<file path="config.mk">
export PLATFORM = asap7
export DESIGN_NAME = automate_prog_fsm_flat
export DESIGN_NICKNAME = d
export VERILOG_FILES = /design/src/rtl/automate_pkg.sv /design/src/rtl/automate_prog_fsm_if.sv /design/src/rtl/automate_table.sv /design/src/rtl/automate_prog_fsm.sv /design/src/flat_wrapper.sv
export SDC_FILE = /design/constraint.sdc
export NUM_CORES = 1
export LEC_CHECK = 0
export ABC_AREA = 1
export BUFFER_PORTS_ARGS = -buffer_cell BUFx4_ASAP7_75t_R
export CAP_MARGIN = 30
export CORE_UTILIZATION = 65
export CORNER = BC
export DETAILED_ROUTE_END_ITERATION = 10
export PLACE_DENSITY = 0.93
export SETUP_SLACK_MARGIN = 2.0
export SLEW_MARGIN = 10
export SYNTH_ARGS = -nofsm -noshare
export SYNTH_HDL_FRONTEND = slang
export SYNTH_SLANG_ARGS = --single-unit
</file>
<file path="constraint.sdc">
# times in ps, capacitances in fF
create_clock -name clk -period 734 [get_ports clk]
set_input_delay 146.8 -clock clk [delete_from_list [all_inputs] [get_ports clk]]
set_output_delay 146.8 -clock clk [all_outputs]
set_load 0.5 [all_outputs]
</file>
<file path="src/rtl/automate_pkg.sv">
// Shared definitions for the table-driven control automaton: controller states,
// default geometry and transition-table entry layout helpers.
package automate_pkg;

   typedef enum logic [1:0] {
      IDLE = 2'd0,
      RUN  = 2'd1,
      HALT = 2'd2
   } ctrl_t;

   localparam int unsigned DEF_SW = 3;
   localparam int unsigned DEF_XW = 3;
   localparam int unsigned DEF_YW = 5;

   // Entry layout is {next_state[SW], out[YW]}: outputs in the low bits.
   function automatic int unsigned out_lsb();
      return 0;
   endfunction

   function automatic int unsigned ns_lsb(input int unsigned yw);
      return yw;
   endfunction

   function automatic int unsigned entry_w(input int unsigned sw, input int unsigned yw);
      return sw + yw;
   endfunction

endpackage

</file>
<file path="src/rtl/automate_prog_fsm_if.sv">
// Configuration bus of the programmable automaton: table write port and
// the drop-notification pulse back to the writer.
interface automate_prog_fsm_if
   import automate_pkg::*;
#(
   parameter int unsigned SW = DEF_SW,
   parameter int unsigned XW = DEF_XW,
   parameter int unsigned YW = DEF_YW
);
   logic              cfg_we;
   logic [SW+XW-1:0]  cfg_addr;
   logic [SW+YW-1:0]  cfg_wdata;
   logic              cfg_err;

   modport master (output cfg_we, output cfg_addr, output cfg_wdata, input  cfg_err);
   modport slave  (input  cfg_we, input  cfg_addr, input  cfg_wdata, output cfg_err);
endinterface

</file>
<file path="src/rtl/automate_table.sv">
// Transition table storage: one synchronous write port, one combinational
// read port, contents deliberately not reset so they survive a reset.
module automate_table #(
   parameter int unsigned AW = 6,
   parameter int unsigned DW = 8
)(
   input  logic          clk,
   input  logic          we,
   input  logic [AW-1:0] waddr,
   input  logic [DW-1:0] wdata,
   input  logic [AW-1:0] raddr,
   output logic [DW-1:0] rdata
);
   logic [DW-1:0] mem [2**AW];

   always_ff @(posedge clk) begin
      if (we) mem[waddr] <= wdata;
   end

   always_comb rdata = mem[raddr];

endmodule

</file>
<file path="src/rtl/automate_prog_fsm.sv">
// Table-driven control automaton: next state and Mealy strobes are looked up
// from a loadable table indexed by {state, x}; reports done and step count.
module automate_prog_fsm
   import automate_pkg::*;
#(
   parameter int unsigned SW         = DEF_SW,
   parameter int unsigned XW         = DEF_XW,
   parameter int unsigned YW         = DEF_YW,
   parameter int unsigned INIT_STATE = 0,
   parameter int unsigned HALT_STATE = 4,
   parameter int unsigned CW         = 8
)(
   input  logic                clk,
   input  logic                res,
   input  logic                run,
   input  logic [XW-1:0]       x,
   output logic [YW-1:0]       t,
   output logic                ta,
   output logic [SW-1:0]       state,
   output logic [CW-1:0]       steps,
   automate_prog_fsm_if.slave  cfg
);
   localparam int unsigned     EW      = entry_w(SW, YW);
   localparam int unsigned     NS_LSB  = ns_lsb(YW);
   localparam int unsigned     OUT_LSB = out_lsb();
   localparam logic [SW-1:0]   INIT_S  = SW'(INIT_STATE);
   localparam logic [SW-1:0]   HALT_S  = SW'(HALT_STATE);

   ctrl_t          ctrl, ctrl_nxt;
   logic [EW-1:0]  e;
   logic [SW-1:0]  e_ns, state_nxt;
   logic [YW-1:0]  e_out;
   logic [CW-1:0]  steps_nxt;
   logic           ta_nxt, tbl_we, cfg_err_q;

   // Writes only land while idle; anything else is dropped and flagged.
   assign tbl_we      = cfg.cfg_we && (ctrl == IDLE);
   assign cfg.cfg_err = cfg_err_q;

   automate_table #(
      .AW (SW + XW),
      .DW (EW)
   ) u_table (
      .clk   (clk),
      .we    (tbl_we),
      .waddr (cfg.cfg_addr),
      .wdata (cfg.cfg_wdata),
      .raddr ({state, x}),
      .rdata (e)
   );

   assign e_ns  = e[NS_LSB +: SW];
   assign e_out = e[OUT_LSB +: YW];

   always_ff @(posedge clk or negedge res) begin
      if (!res) begin
         ctrl      <= IDLE;
         state     <= INIT_S;
         steps     <= '0;
         ta        <= 1'b0;
         cfg_err_q <= 1'b0;
      end else begin
         ctrl      <= ctrl_nxt;
         state     <= state_nxt;
         steps     <= steps_nxt;
         ta        <= ta_nxt;
         cfg_err_q <= cfg.cfg_we && (ctrl != IDLE);
      end
   end

   always_comb begin
      ctrl_nxt  = ctrl;
      state_nxt = state;
      steps_nxt = steps;
      ta_nxt    = ta;
      t         = '0;
      unique case (ctrl)
         IDLE: begin
            if (run) begin
               ctrl_nxt  = RUN;
               state_nxt = INIT_S;
               steps_nxt = '0;
               ta_nxt    = 1'b0;
            end
         end
         RUN: begin
            t = e_out;
            // Dropping run suppresses the transition of this edge entirely.
            if (!run) begin
               ctrl_nxt  = IDLE;
               state_nxt = INIT_S;
               ta_nxt    = 1'b0;
            end else begin
               state_nxt = e_ns;
               if (steps != '1) steps_nxt = steps + CW'(1);
               if (e_ns == HALT_S) begin
                  ctrl_nxt = HALT;
                  ta_nxt   = 1'b1;
               end
            end
         end
         HALT: begin
            if (!run) begin
               ctrl_nxt  = IDLE;
               state_nxt = INIT_S;
               ta_nxt    = 1'b0;
            end
         end
         default: begin
            ctrl_nxt  = IDLE;
            state_nxt = INIT_S;
            ta_nxt    = 1'b0;
         end
      endcase
   end

endmodule

</file>
<file path="src/flat_wrapper.sv">
// flat-port wrapper written by rule: the top's interface ports become plain ports
module automate_prog_fsm_flat import automate_pkg::*;
#(
   parameter int unsigned SW         = DEF_SW,
   parameter int unsigned XW         = DEF_XW,
   parameter int unsigned YW         = DEF_YW,
   parameter int unsigned INIT_STATE = 0,
   parameter int unsigned HALT_STATE = 4,
   parameter int unsigned CW         = 8
)
  (clk, res, run, x, t, ta, state, steps, cfg_cfg_we, cfg_cfg_addr, cfg_cfg_wdata, cfg_cfg_err);
  automate_prog_fsm_if #(.SW(SW), .XW(XW), .YW(YW)) cfg_i ();
  input  logic clk;
  input  logic res;
  input  logic run;
  input  logic [XW-1:0] x;
  output logic [YW-1:0] t;
  output logic ta;
  output logic [SW-1:0] state;
  output logic [CW-1:0] steps;
  input wire logic [$bits(cfg_i.cfg_we)-1:0] cfg_cfg_we;
  input wire logic [$bits(cfg_i.cfg_addr)-1:0] cfg_cfg_addr;
  input wire logic [$bits(cfg_i.cfg_wdata)-1:0] cfg_cfg_wdata;
  output wire logic [$bits(cfg_i.cfg_err)-1:0] cfg_cfg_err;
  assign cfg_i.cfg_we = cfg_cfg_we;
  assign cfg_i.cfg_addr = cfg_cfg_addr;
  assign cfg_i.cfg_wdata = cfg_cfg_wdata;
  assign cfg_cfg_err = cfg_i.cfg_err;
  automate_prog_fsm #(.SW(SW), .XW(XW), .YW(YW), .INIT_STATE(INIT_STATE), .HALT_STATE(HALT_STATE), .CW(CW)) u_core (.clk(clk), .res(res), .run(run), .x(x), .t(t), .ta(ta), .state(state), .steps(steps), .cfg(cfg_i));
endmodule
</file>
== After elaboration in Yosys (flattened, before gate mapping) ==
Memories as Yosys holds them, arrays and structs flattened.
Cells that the tools add are included.
W data, S select, Z words.

* Register bits after elaboration: 15
* Memory bits (writable): 512
* Input bits: 21
* Output and inout bits: 18
* Logic and storage cells: 45
* Memories: 1

{| class="wikitable"
|+ Memory list
! name !! words !! width !! read ports !! clocked after memory_dff !! wr ports !! line !! source
|-
| u_core.u_table.mem || 64 || 8 || 1 || 0 || 1 || automate_table.sv:14 || <nowiki>logic [DW-1:0] mem [2**AW];</nowiki>
|}

* $add $sub $neg: 1
* Eq/ne operators: 9
* Muxes and demuxes: 21
* Reductions and logical operators: 8

{| class="wikitable"
|+ Operator list
! cell !! count
|-
| $mux W8 || 3
|-
| $pmux W8 S2 || 1
|-
| $mux W3 || 3
|-
| $pmux W3 S3 || 1
|-
| $add A8 B1 Y8 const B || 1
|-
| $mux W2 || 4
|-
| $ne A8 B8 Y1 const B || 1
|-
| $mux W1 || 6
|-
| $ne A2 B2 Y1 const B || 3
|-
| $pmux W2 S3 || 1
|-
| $mux W5 || 1
|-
| $reduce_and A4 Y1 || 1
|-
| $reduce_bool A2 Y1 || 2
|-
| $eq A3 B3 Y1 const B || 1
|-
| $ne A3 B2 Y1 const B || 1
|-
| $pmux W1 S3 || 1
|-
| $reduce_and A3 Y1 || 1
|-
| $eq A2 B1 Y1 const B || 1
|-
| $eq A2 B2 Y1 const B || 1
|-
| $logic_and A1 B1 Y1 || 2
|-
| $logic_not A2 Y1 || 1
|-
| $ne A2 B1 Y1 const B || 1
|-
| $reduce_and A2 Y1 || 1
|}

== Longest topological paths before layout ==
Gate-level depths: netlist (run 1).
An unclocked memory read counts as a cell.

* Depth after elaboration: 5
* Gate-level depth with buffers: 15
* Depth with buffers taken out: 13

== By module ==
From an unflattened synthesis (run 1), not the netlist that was laid out.

* Cells, all modules: 2999
* Area, all modules: 397.145 sq um

{| class="wikitable"
|+ By module, submodules not included
! module !! times used !! cells an instance !! area each (sq um) !! sequential area each (sq um)
|-
| automate_table || 1 || 2890 || 382.638 || 149.299
|-
| automate_prog_fsm || 1 || 109 || 14.507 || 5.307
|}

== Least setup slack after synthesis (run 1) ==
Ideal clock, no wire load.

* Path type: input to output
* Start: input x[0]
* End: output t[4]
* Arrival time: 301.7 ps
* Required time: 587.2 ps
* Path slack: 285.5 ps
* Stages: 10
* Path buffers: 4
* Cell sequence: BUFx6f BUFx12f BUFx6f BUFx2 OA21x2 OA21x2 OR3x1 AOI21x1 OAI21x1 AOI21x1

* Word-level cells in the longest chain between the ends: 2

{| class="wikitable"
|+ Ends and longest elaborated chain
! what !! line !! source
|-
| from (decl) || flat_wrapper.sv:16 || <nowiki>input logic [XW-1:0] x;</nowiki>
|-
| $mem_v2 Z64 W8 || -- ||
|-
| $mux W5 || automate_prog_fsm.sv:77 || <nowiki>unique case (ctrl)</nowiki>
|-
| to (decl) || flat_wrapper.sv:17 || <nowiki>output logic [YW-1:0] t;</nowiki>
|}

No other way between the ends.

== Final worst setup path (run 1) ==
Ends and elaborated chain as after synthesis.

==> impl_metrics.yaml, run 1 <==
worst_setup_path:
  worst-endpoint-arrival_ps: 476
  gate_family_responsible_for_the_most_delay_along_the_worst_path: "buffers and inverters"
  max_stage_delay_ps: 52
  timing.rr.start: "u_core.state[0]"
  worst-r2r-setup-slack_ps: 412
  critPathMostFrequentCell: "AO21x1_ASAP7_75t_R"
  critical_path.reg2reg.endpoint: "u_core.ta"
  worstPathBufferInverterCount: 4
  reg2regPathDepth: 8
  critPathKind: "in2out"
  cp.required_ps: 587
  crit_path_cell_trace: "BUFx8 -> INVx5 -> BUFx6f -> AO21x1 -> AO21x1 -> AO21x1 -> AO21x1 -> AOI21x1 -> OAI21x1 -> AOI21x1 -> BUFx4"
  cp_launch_type: "input port"
  critical_path.startpoint: "x[0]"
  cell_with_the_biggest_individual_delay_on_the_critical_path: "BUFx6f_ASAP7_75t_R"
  setup.worst_path.end_class: "output port"
  crit_fanout: 64
power_and_ir_drop:
  seqPwrFrac_pct: 46.6
  p_comb_share_pct: 27.6
  pwr-share-clk_pct: 25.8
  swShare_pct: 30.6
  power.net_switching_mw: 1.03
  p_per_area_mw_per_mm2: 8200
  intPower_mw: 2.34
  power.leakage_nw: 259
  max-vdd-ir-drop_v: 0.00422
sta:
  setup_total_negative_slack_ps: 0
  max_clock_freq_mhz: 1610
  rsz0062_at_grt: "no"
  final.period_utilization_pct: 84.9
  count_of_endpoints_failing_setup_in_the_final_report: 0
  hold_slack_ps: 44.7
  final_slew_viol_count: 0
  post-route-min-period_ps: 623
  hold_violations: 0
  maxSlewHeadroom_pct: 31.5
  tightestPinTransition_ps: 219
  fin_skew_ps: 11.1
finish:
  final_cell_area_um2: 412
  fin_nets: 3125
  filler_cell_count: 2753
  final-instance-count-excl-fill: 3308
  ff_latch_area_um2: 155
  area_delta_synth_final_pct: 0.617
  num_antenna_cells: 0
  layout-drive-gt1-share_pct: 24.6
  multi_input_area_um2: 218
floorplan:
  pin_count: 39
  die_y_um: 27.1
  design.die.area_um2: 734
  placement_rows: 92
  die_width_um: 27.1
  design.core.area_um2: 622
  initial_utilization_pct: 65.7
min_path:
  hp-class: "reg2reg"
  min_delay_worst_endpoint: "u_core.u_table.mem[9][4]"
  hold_path_startpoint: "u_core.u_table.mem[9][4]"
  min_path_cells: 2
logic_synthesis:
  yosysTopAreaCellShare_pct: 36.5
  synthesis.area_um2: 409
  synth_seq_area_share_pct: 37.8
  async_set_or_reset_register_ratio_after_synthesis_pct: 2.66
  synthDistinctLibCells: 32
  synth.avg_cell_area_um2: 0.125
  ys_dominant_reg_cell: "DFFHQNx1_ASAP7_75t_R"
  yosys.area.top_type: "DFFHQNx1_ASAP7_75t_R"
  synth_seq_cells: 526
  number_of_warning_messages_in_the_yosys_log: 1
  ys_top_cells_by_area: "DFFHQNx1_ASAP7_75t_R (37%), OA21x2_ASAP7_75t_R (14%), NAND2x1_ASAP7_75t_R (12%)"
  synth_cells: 3261
detailed_routing:
  wire_length_reported_by_the_detailed_router_um: 8750
  number_of_vias_per_cell: 8.51
  ant_nets_after_route: 0
  remaining_drcs: 0
  drt_first_pass_iters: 4
  wl_per_cell_um: 2.64
  route.vias.total: 28167
  drt_first_iter_violations: 701
clocking:
  postCtsResizedCells: 0
  cts_htree_levels: 1
  clkSinkCount: 526
  clk-insertion-delay-late_ps: 77
  clock_buffer_count_from_cts: 27
  ctsHoldBuffers: 0
  cts.reportedPaths.clkPinSlew_ps: 17
  post-cts-setup-buffers: 0
  clock_tree.buffer_depth: 3
  clock-root-buffer: "BUFx8_ASAP7_75t_R"
  tritoncts: "done"
grt:
  grt_first_pass_wirelength_um: 13400
  globalRoute.busiestLayer: "M2"
  groute.layer.m3.usage_pct: 29.7
  gr-total-overflow: 0
  gr-usage-m2_pct: 33.4
  grt.m4_usage_pct: 2.31
  maximum_number_of_pins_on_one_net_before_global_route_repair: 102
  grt_use_total_pct: 14.0
  first_global_vias: 25146
place:
  gpl.final_weighted_congestion: 0.599
  port_buffers: 38
  place_area_um2: 398
  place.detailed.instances: 3258
  detailed_place_hpwl_um: 5440
flow_run:
  cap_viol_max_count: 0
status:
  run_status: "complete, no violations"
[cells in the mapped netlist, drive strengths merged, types with 2 or more instances]
cell and count:
AOI211 16, OAI22 2, NOR3 4, DFFHQN 512, DFFASRHQN 14, BUF 269
NAND2 584, AO32 2, OAI21 178, NOR2 268, AND3 23, AO22 3
OR3 27, AND2 13, OR2 8, AO21 344, NAND3 5, AOI21 174
INV 240, OA21 574
[how the worst max path moves through the flow]
| stage | endpoint | slack (ps) | depth (start not counted) |
|---|---|---|---|
| after floorplan | t[4] | 286 | 10 |
| after global placement | t[3] | 131 | 11 |
| after detailed placement | t[4] | 133 | 12 |
| after CTS | t[4] | 134 | 12 |
| after global routing | t[4] | 109 | 11 |
| final | t[4] | 111 | 11 |
[cell usage in the layout, fill, tap and decap left out, drive strengths merged, types with 14 or more instances in the layout]
cell type,netlist,final
AND3,23,23
AO21,344,344
AOI21,174,174
AOI211,16,16
BUF,269,106
DFFASRHQN,14,14
DFFHQN,512,512
INV,240,249
NAND2,584,584
NOR2,268,268
OA21,574,574
OAI21,178,178
OR3,27,27
TIEHI,1,14
[registers in the layout, indices dropped and copies added (netlist names)]
register            flops
u_core.steps            8
u_core.ta               1
u_core.u_table.mem    512
u_core.ctrl             1
u_core.cfg.cfg_err      1
u_core.state            3
[power by group through the flow]
| stage | Clock (mW) | Sequential [mW] | Combinational (mW) |
|---|---|---|---|
| 6_report | 0.870 | 1.58 | 0.932 |
| 5_1_grt | 0.892 | 1.58 | 0.961 |
| 4_1_cts | 0.864 | 1.58 | 0.919 |
| 3_5_place_dp | 0 | 1.61 | 0.914 |
| 3_3_place_gp | 0 | 1.61 | 0.900 |
| 2_1_floorplan | 0 | 1.59 | 0.821 |
[final cells by class]
type                    instances  area share, %
multi-input cells            2225           53.1
flip-flops and latches        526           37.6
clock buffers                  36           2.74
inverters                     240           2.60
repair buffers                 70           2.02
well taps                     184           1.30
clock inverters                13          0.531
tie cells                      14          0.149
[per-layer routing]
metal	wire length [um]	share of wire, %
M2	2900	33
M3	4410	50
M4	1220	14
M5	211	2.4
M6	0	0
M7	4	0.046
[stage by stage]
stage / setup WS, ps / total power [mW] / utilization (%)
finish: 111 / 3.38 / 66.1
global route: 109 / 3.44 / 66.1
CTS: 134 / 3.36 / 66.1
detailed placement: 133 / 2.53 / 63.9
global placement: 131 / 2.51 / 63.7
floorplan: 286 / 2.41 / -
[worst min-delay path: stages (launching register included)]
cell                  delay (ps)
DFFHQNx1_ASAP7_75t_R          39
NAND2x1_ASAP7_75t_R            7
OA21x2_ASAP7_75t_R            11
[cells by family after synthesis]
| kind of cell | count (synthesis) | synth area share, % |
|---|---|---|
| buffers and inverters | 509 | 8.77 |
| other | 1 | 0.0107 |
| AOI/OAI and AO/OA | 1293 | 32.6 |
| DFF | 526 | 37.8 |
| and+or+nand+nor | 932 | 20.8 |
(Power assumes the default switching activity.)
==> run 2: changes to the inputs <==
--- a/config.mk
+++ b/config.mk
@@ -8,10 +8,10 @@
 export ABC_AREA = 1
 export BUFFER_PORTS_ARGS = -buffer_cell BUFx4_ASAP7_75t_R
 export CAP_MARGIN = 30
-export CORE_UTILIZATION = 65
+export CORE_UTILIZATION = 63
 export CORNER = BC
 export DETAILED_ROUTE_END_ITERATION = 10
-export PLACE_DENSITY = 0.93
+export PLACE_DENSITY = 0.91
 export SETUP_SLACK_MARGIN = 2.0
 export SLEW_MARGIN = 10
 export SYNTH_ARGS = -nofsm -noshare
==> constraint.sdc (replaced) <==
# times in ps, capacitances in fF
create_clock -name clk -period 615 [get_ports clk]
set_input_delay 123 -clock clk [delete_from_list [all_inputs] [get_ports clk]]
set_output_delay 123 -clock clk [all_outputs]
set_load 0.5 [all_outputs]
==> impl_metrics.yaml, run 2 (synthesis results as in run 1) <==
grt:
  grt_first_pass_wirelength_um: 13700
  first_global_vias: 25464
  maximum_number_of_pins_on_one_net_before_global_route_repair: 91
  gr-total-overflow: 0
  grt_use_total_pct: 13.8
sta:
  setup_total_negative_slack_ps: 0
  post-route-min-period_ps: 542
  final_slew_viol_count: 0
  setup_slack_ps: 72.7
  max_clock_freq_mhz: 1840
  tightestPinTransition_ps: 283
  fin_skew_ps: 8.24
  final.period_utilization_pct: 88.2
  hold_violations: 0
  hold_slack_ps: 44.6
  maxSlewHeadroom_pct: 11.4
  rsz0062_at_grt: "no"
  count_of_endpoints_failing_setup_in_the_final_report: 0
finish:
  multi_input_area_um2: 218
  max_flop_register: "u_core.u_table.mem"
  largest_registers: "u_core.u_table.mem: 512 flops, u_core.steps: 8 flops, u_core.state: 3 flops"
  ff_latch_area_um2: 155
  filler_cell_count: 2970
  layout-drive-gt1-share_pct: 24.9
  final_common_cell: "OA21x2_ASAP7_75t_R"
  fin_nets: 3134
  num_antenna_cells: 0
  flip_flop_count_of_the_largest_register_all_copies_and_words_added: 512
  layout_common_cells: "OA21x2_ASAP7_75t_R (574), NAND2x1_ASAP7_75t_R (550), DFFHQNx1_ASAP7_75t_R (512), AO21x1_ASAP7_75t_R (344), NOR2x1_ASAP7_75t_R (253)"
  area_delta_synth_final_pct: 0.916
detailed_routing:
  route.vias.total: 27761
  remaining_drcs: 0
  drt_first_pass_iters: 5
  number_of_vias_per_cell: 8.24
  wire_length_reported_by_the_detailed_router_um: 8830
  drt_first_iter_violations: 613
  ant_nets_after_route: 0
  wl_per_cell_um: 2.62
floorplan:
  die_width_um: 27.5
  die_y_um: 27.5
  pin_count: 39
  initial_utilization_pct: 63.4
  design.core.area_um2: 646
  placement_rows: 94
  design.die.area_um2: 755
clocking:
  post-cts-setup-buffers: 0
  ctsHoldBuffers: 0
  clock-root-buffer: "BUFx8_ASAP7_75t_R"
  postCtsResizedCells: 0
  cts.reportedPaths.clkPinSlew_ps: 14
  clock_tree.buffer_depth: 3
  cts_htree_levels: 1
  clkSinkCount: 526
  clock_buffer_count_from_cts: 27
  clk-insertion-delay-late_ps: 77
  tritoncts: "done"
min_path:
  hold_path_startpoint: "u_core.u_table.mem[8][0]"
  hp-class: "reg2reg"
worst_setup_path:
  cp.required_ps: 492
  worst-endpoint-arrival_ps: 419
  setup.worst_path.end_class: "output port"
  critPathKind: "in2out"
  critical_path.startpoint: "x[0]"
  cp_launch_type: "input port"
  crit_fanout: 90
  timing.rr.start: "u_core.state[0]"
flow_run:
  cap_viol_max_count: 0
place:
  post_place_setup_slack_ps: 85.7
  detailed_place_hpwl_um: 5590
  port_buffers: 38
  gpl.final_weighted_congestion: 0.599
power_and_ir_drop:
  max-vdd-ir-drop_v: 0.00506
  p_per_area_mw_per_mm2: 9740
  power.leakage_nw: 259
status:
  run_status: "complete, no violations"
## run 2: layer usage
layer / routed length [um] / GRT usage, % / vias to the layer above / share of wire (%)
M7: 0 / 0 / - / 0
M6: 1 / 0 / 0 / 0.011
M5: 197 / 2.03 / 4 / 2.2
M4: 1210 / 2.70 / 170 / 14
M3: 4450 / 29.5 / 2103 / 50
M2: 2970 / 32.5 / 15126 / 34
M1: - / - / 10358 / -
## run 2: cell type report
cell class / instances / share of cell area, %
Multi-Input combinational cell: 2225 / 52.9
Sequential cell: 526 / 37.5
Clock buffer: 44 / 2.92
Inverter: 240 / 2.59
Timing Repair Buffer: 79 / 2.15
Tap cell: 236 / 1.67
Tie cell: 14 / 0.148
Clock inverter: 5 / 0.134
## run 2: power breakdown
part | switching [mW] | internal [mW]
logic | 0.562 | 0.549
registers | 0.183 | 1.70
clock network | 0.467 | 0.563
## run 2: worst paths after layout
| path | depth (start not counted) | to | slack [ps] |
|---|---|---|---|
| max | 12 | t[0] | 73 |
| min | 2 | u_core.u_table.mem[8][0] | 45 |
| max reg2reg | 9 | u_core.ctrl[0] | 303 |
| min reg2reg | 2 | u_core.u_table.mem[8][0] | 45 |
| max in group asynchronous | 1 | u_core.state[1] | 553 |
| min in group asynchronous | 1 | u_core.steps[2] | 46 |
## run 2: worst max-delay path, stage by stage
cell and delay [ps]:
BUFx8_ASAP7_75t_R 24, INVx5_ASAP7_75t_R 43, BUFx6f_ASAP7_75t_R 34, AO21x1_ASAP7_75t_R 31, AO21x1_ASAP7_75t_R 17, NAND2x1_ASAP7_75t_R 9
OA21x2_ASAP7_75t_R 18, OAI21x1_ASAP7_75t_R 9, AOI21x1_ASAP7_75t_R 14, OAI21x1_ASAP7_75t_R 11, AOI21x1_ASAP7_75t_R 14, BUFx4_ASAP7_75t_R 22
## run 2: per-stage QoR
step	area, um2	power (mW)	instances	util, %
6_report	413	4.02	3369	63.9
5_1_grt	413	4.10	3369	63.9
4_1_cts	413	4.01	3369	63.9
3_5_place_dp	400	3.02	3320	62.0
3_3_place_gp	399	3.00	3316	61.8
2_1_floorplan	410	2.88	3274	-
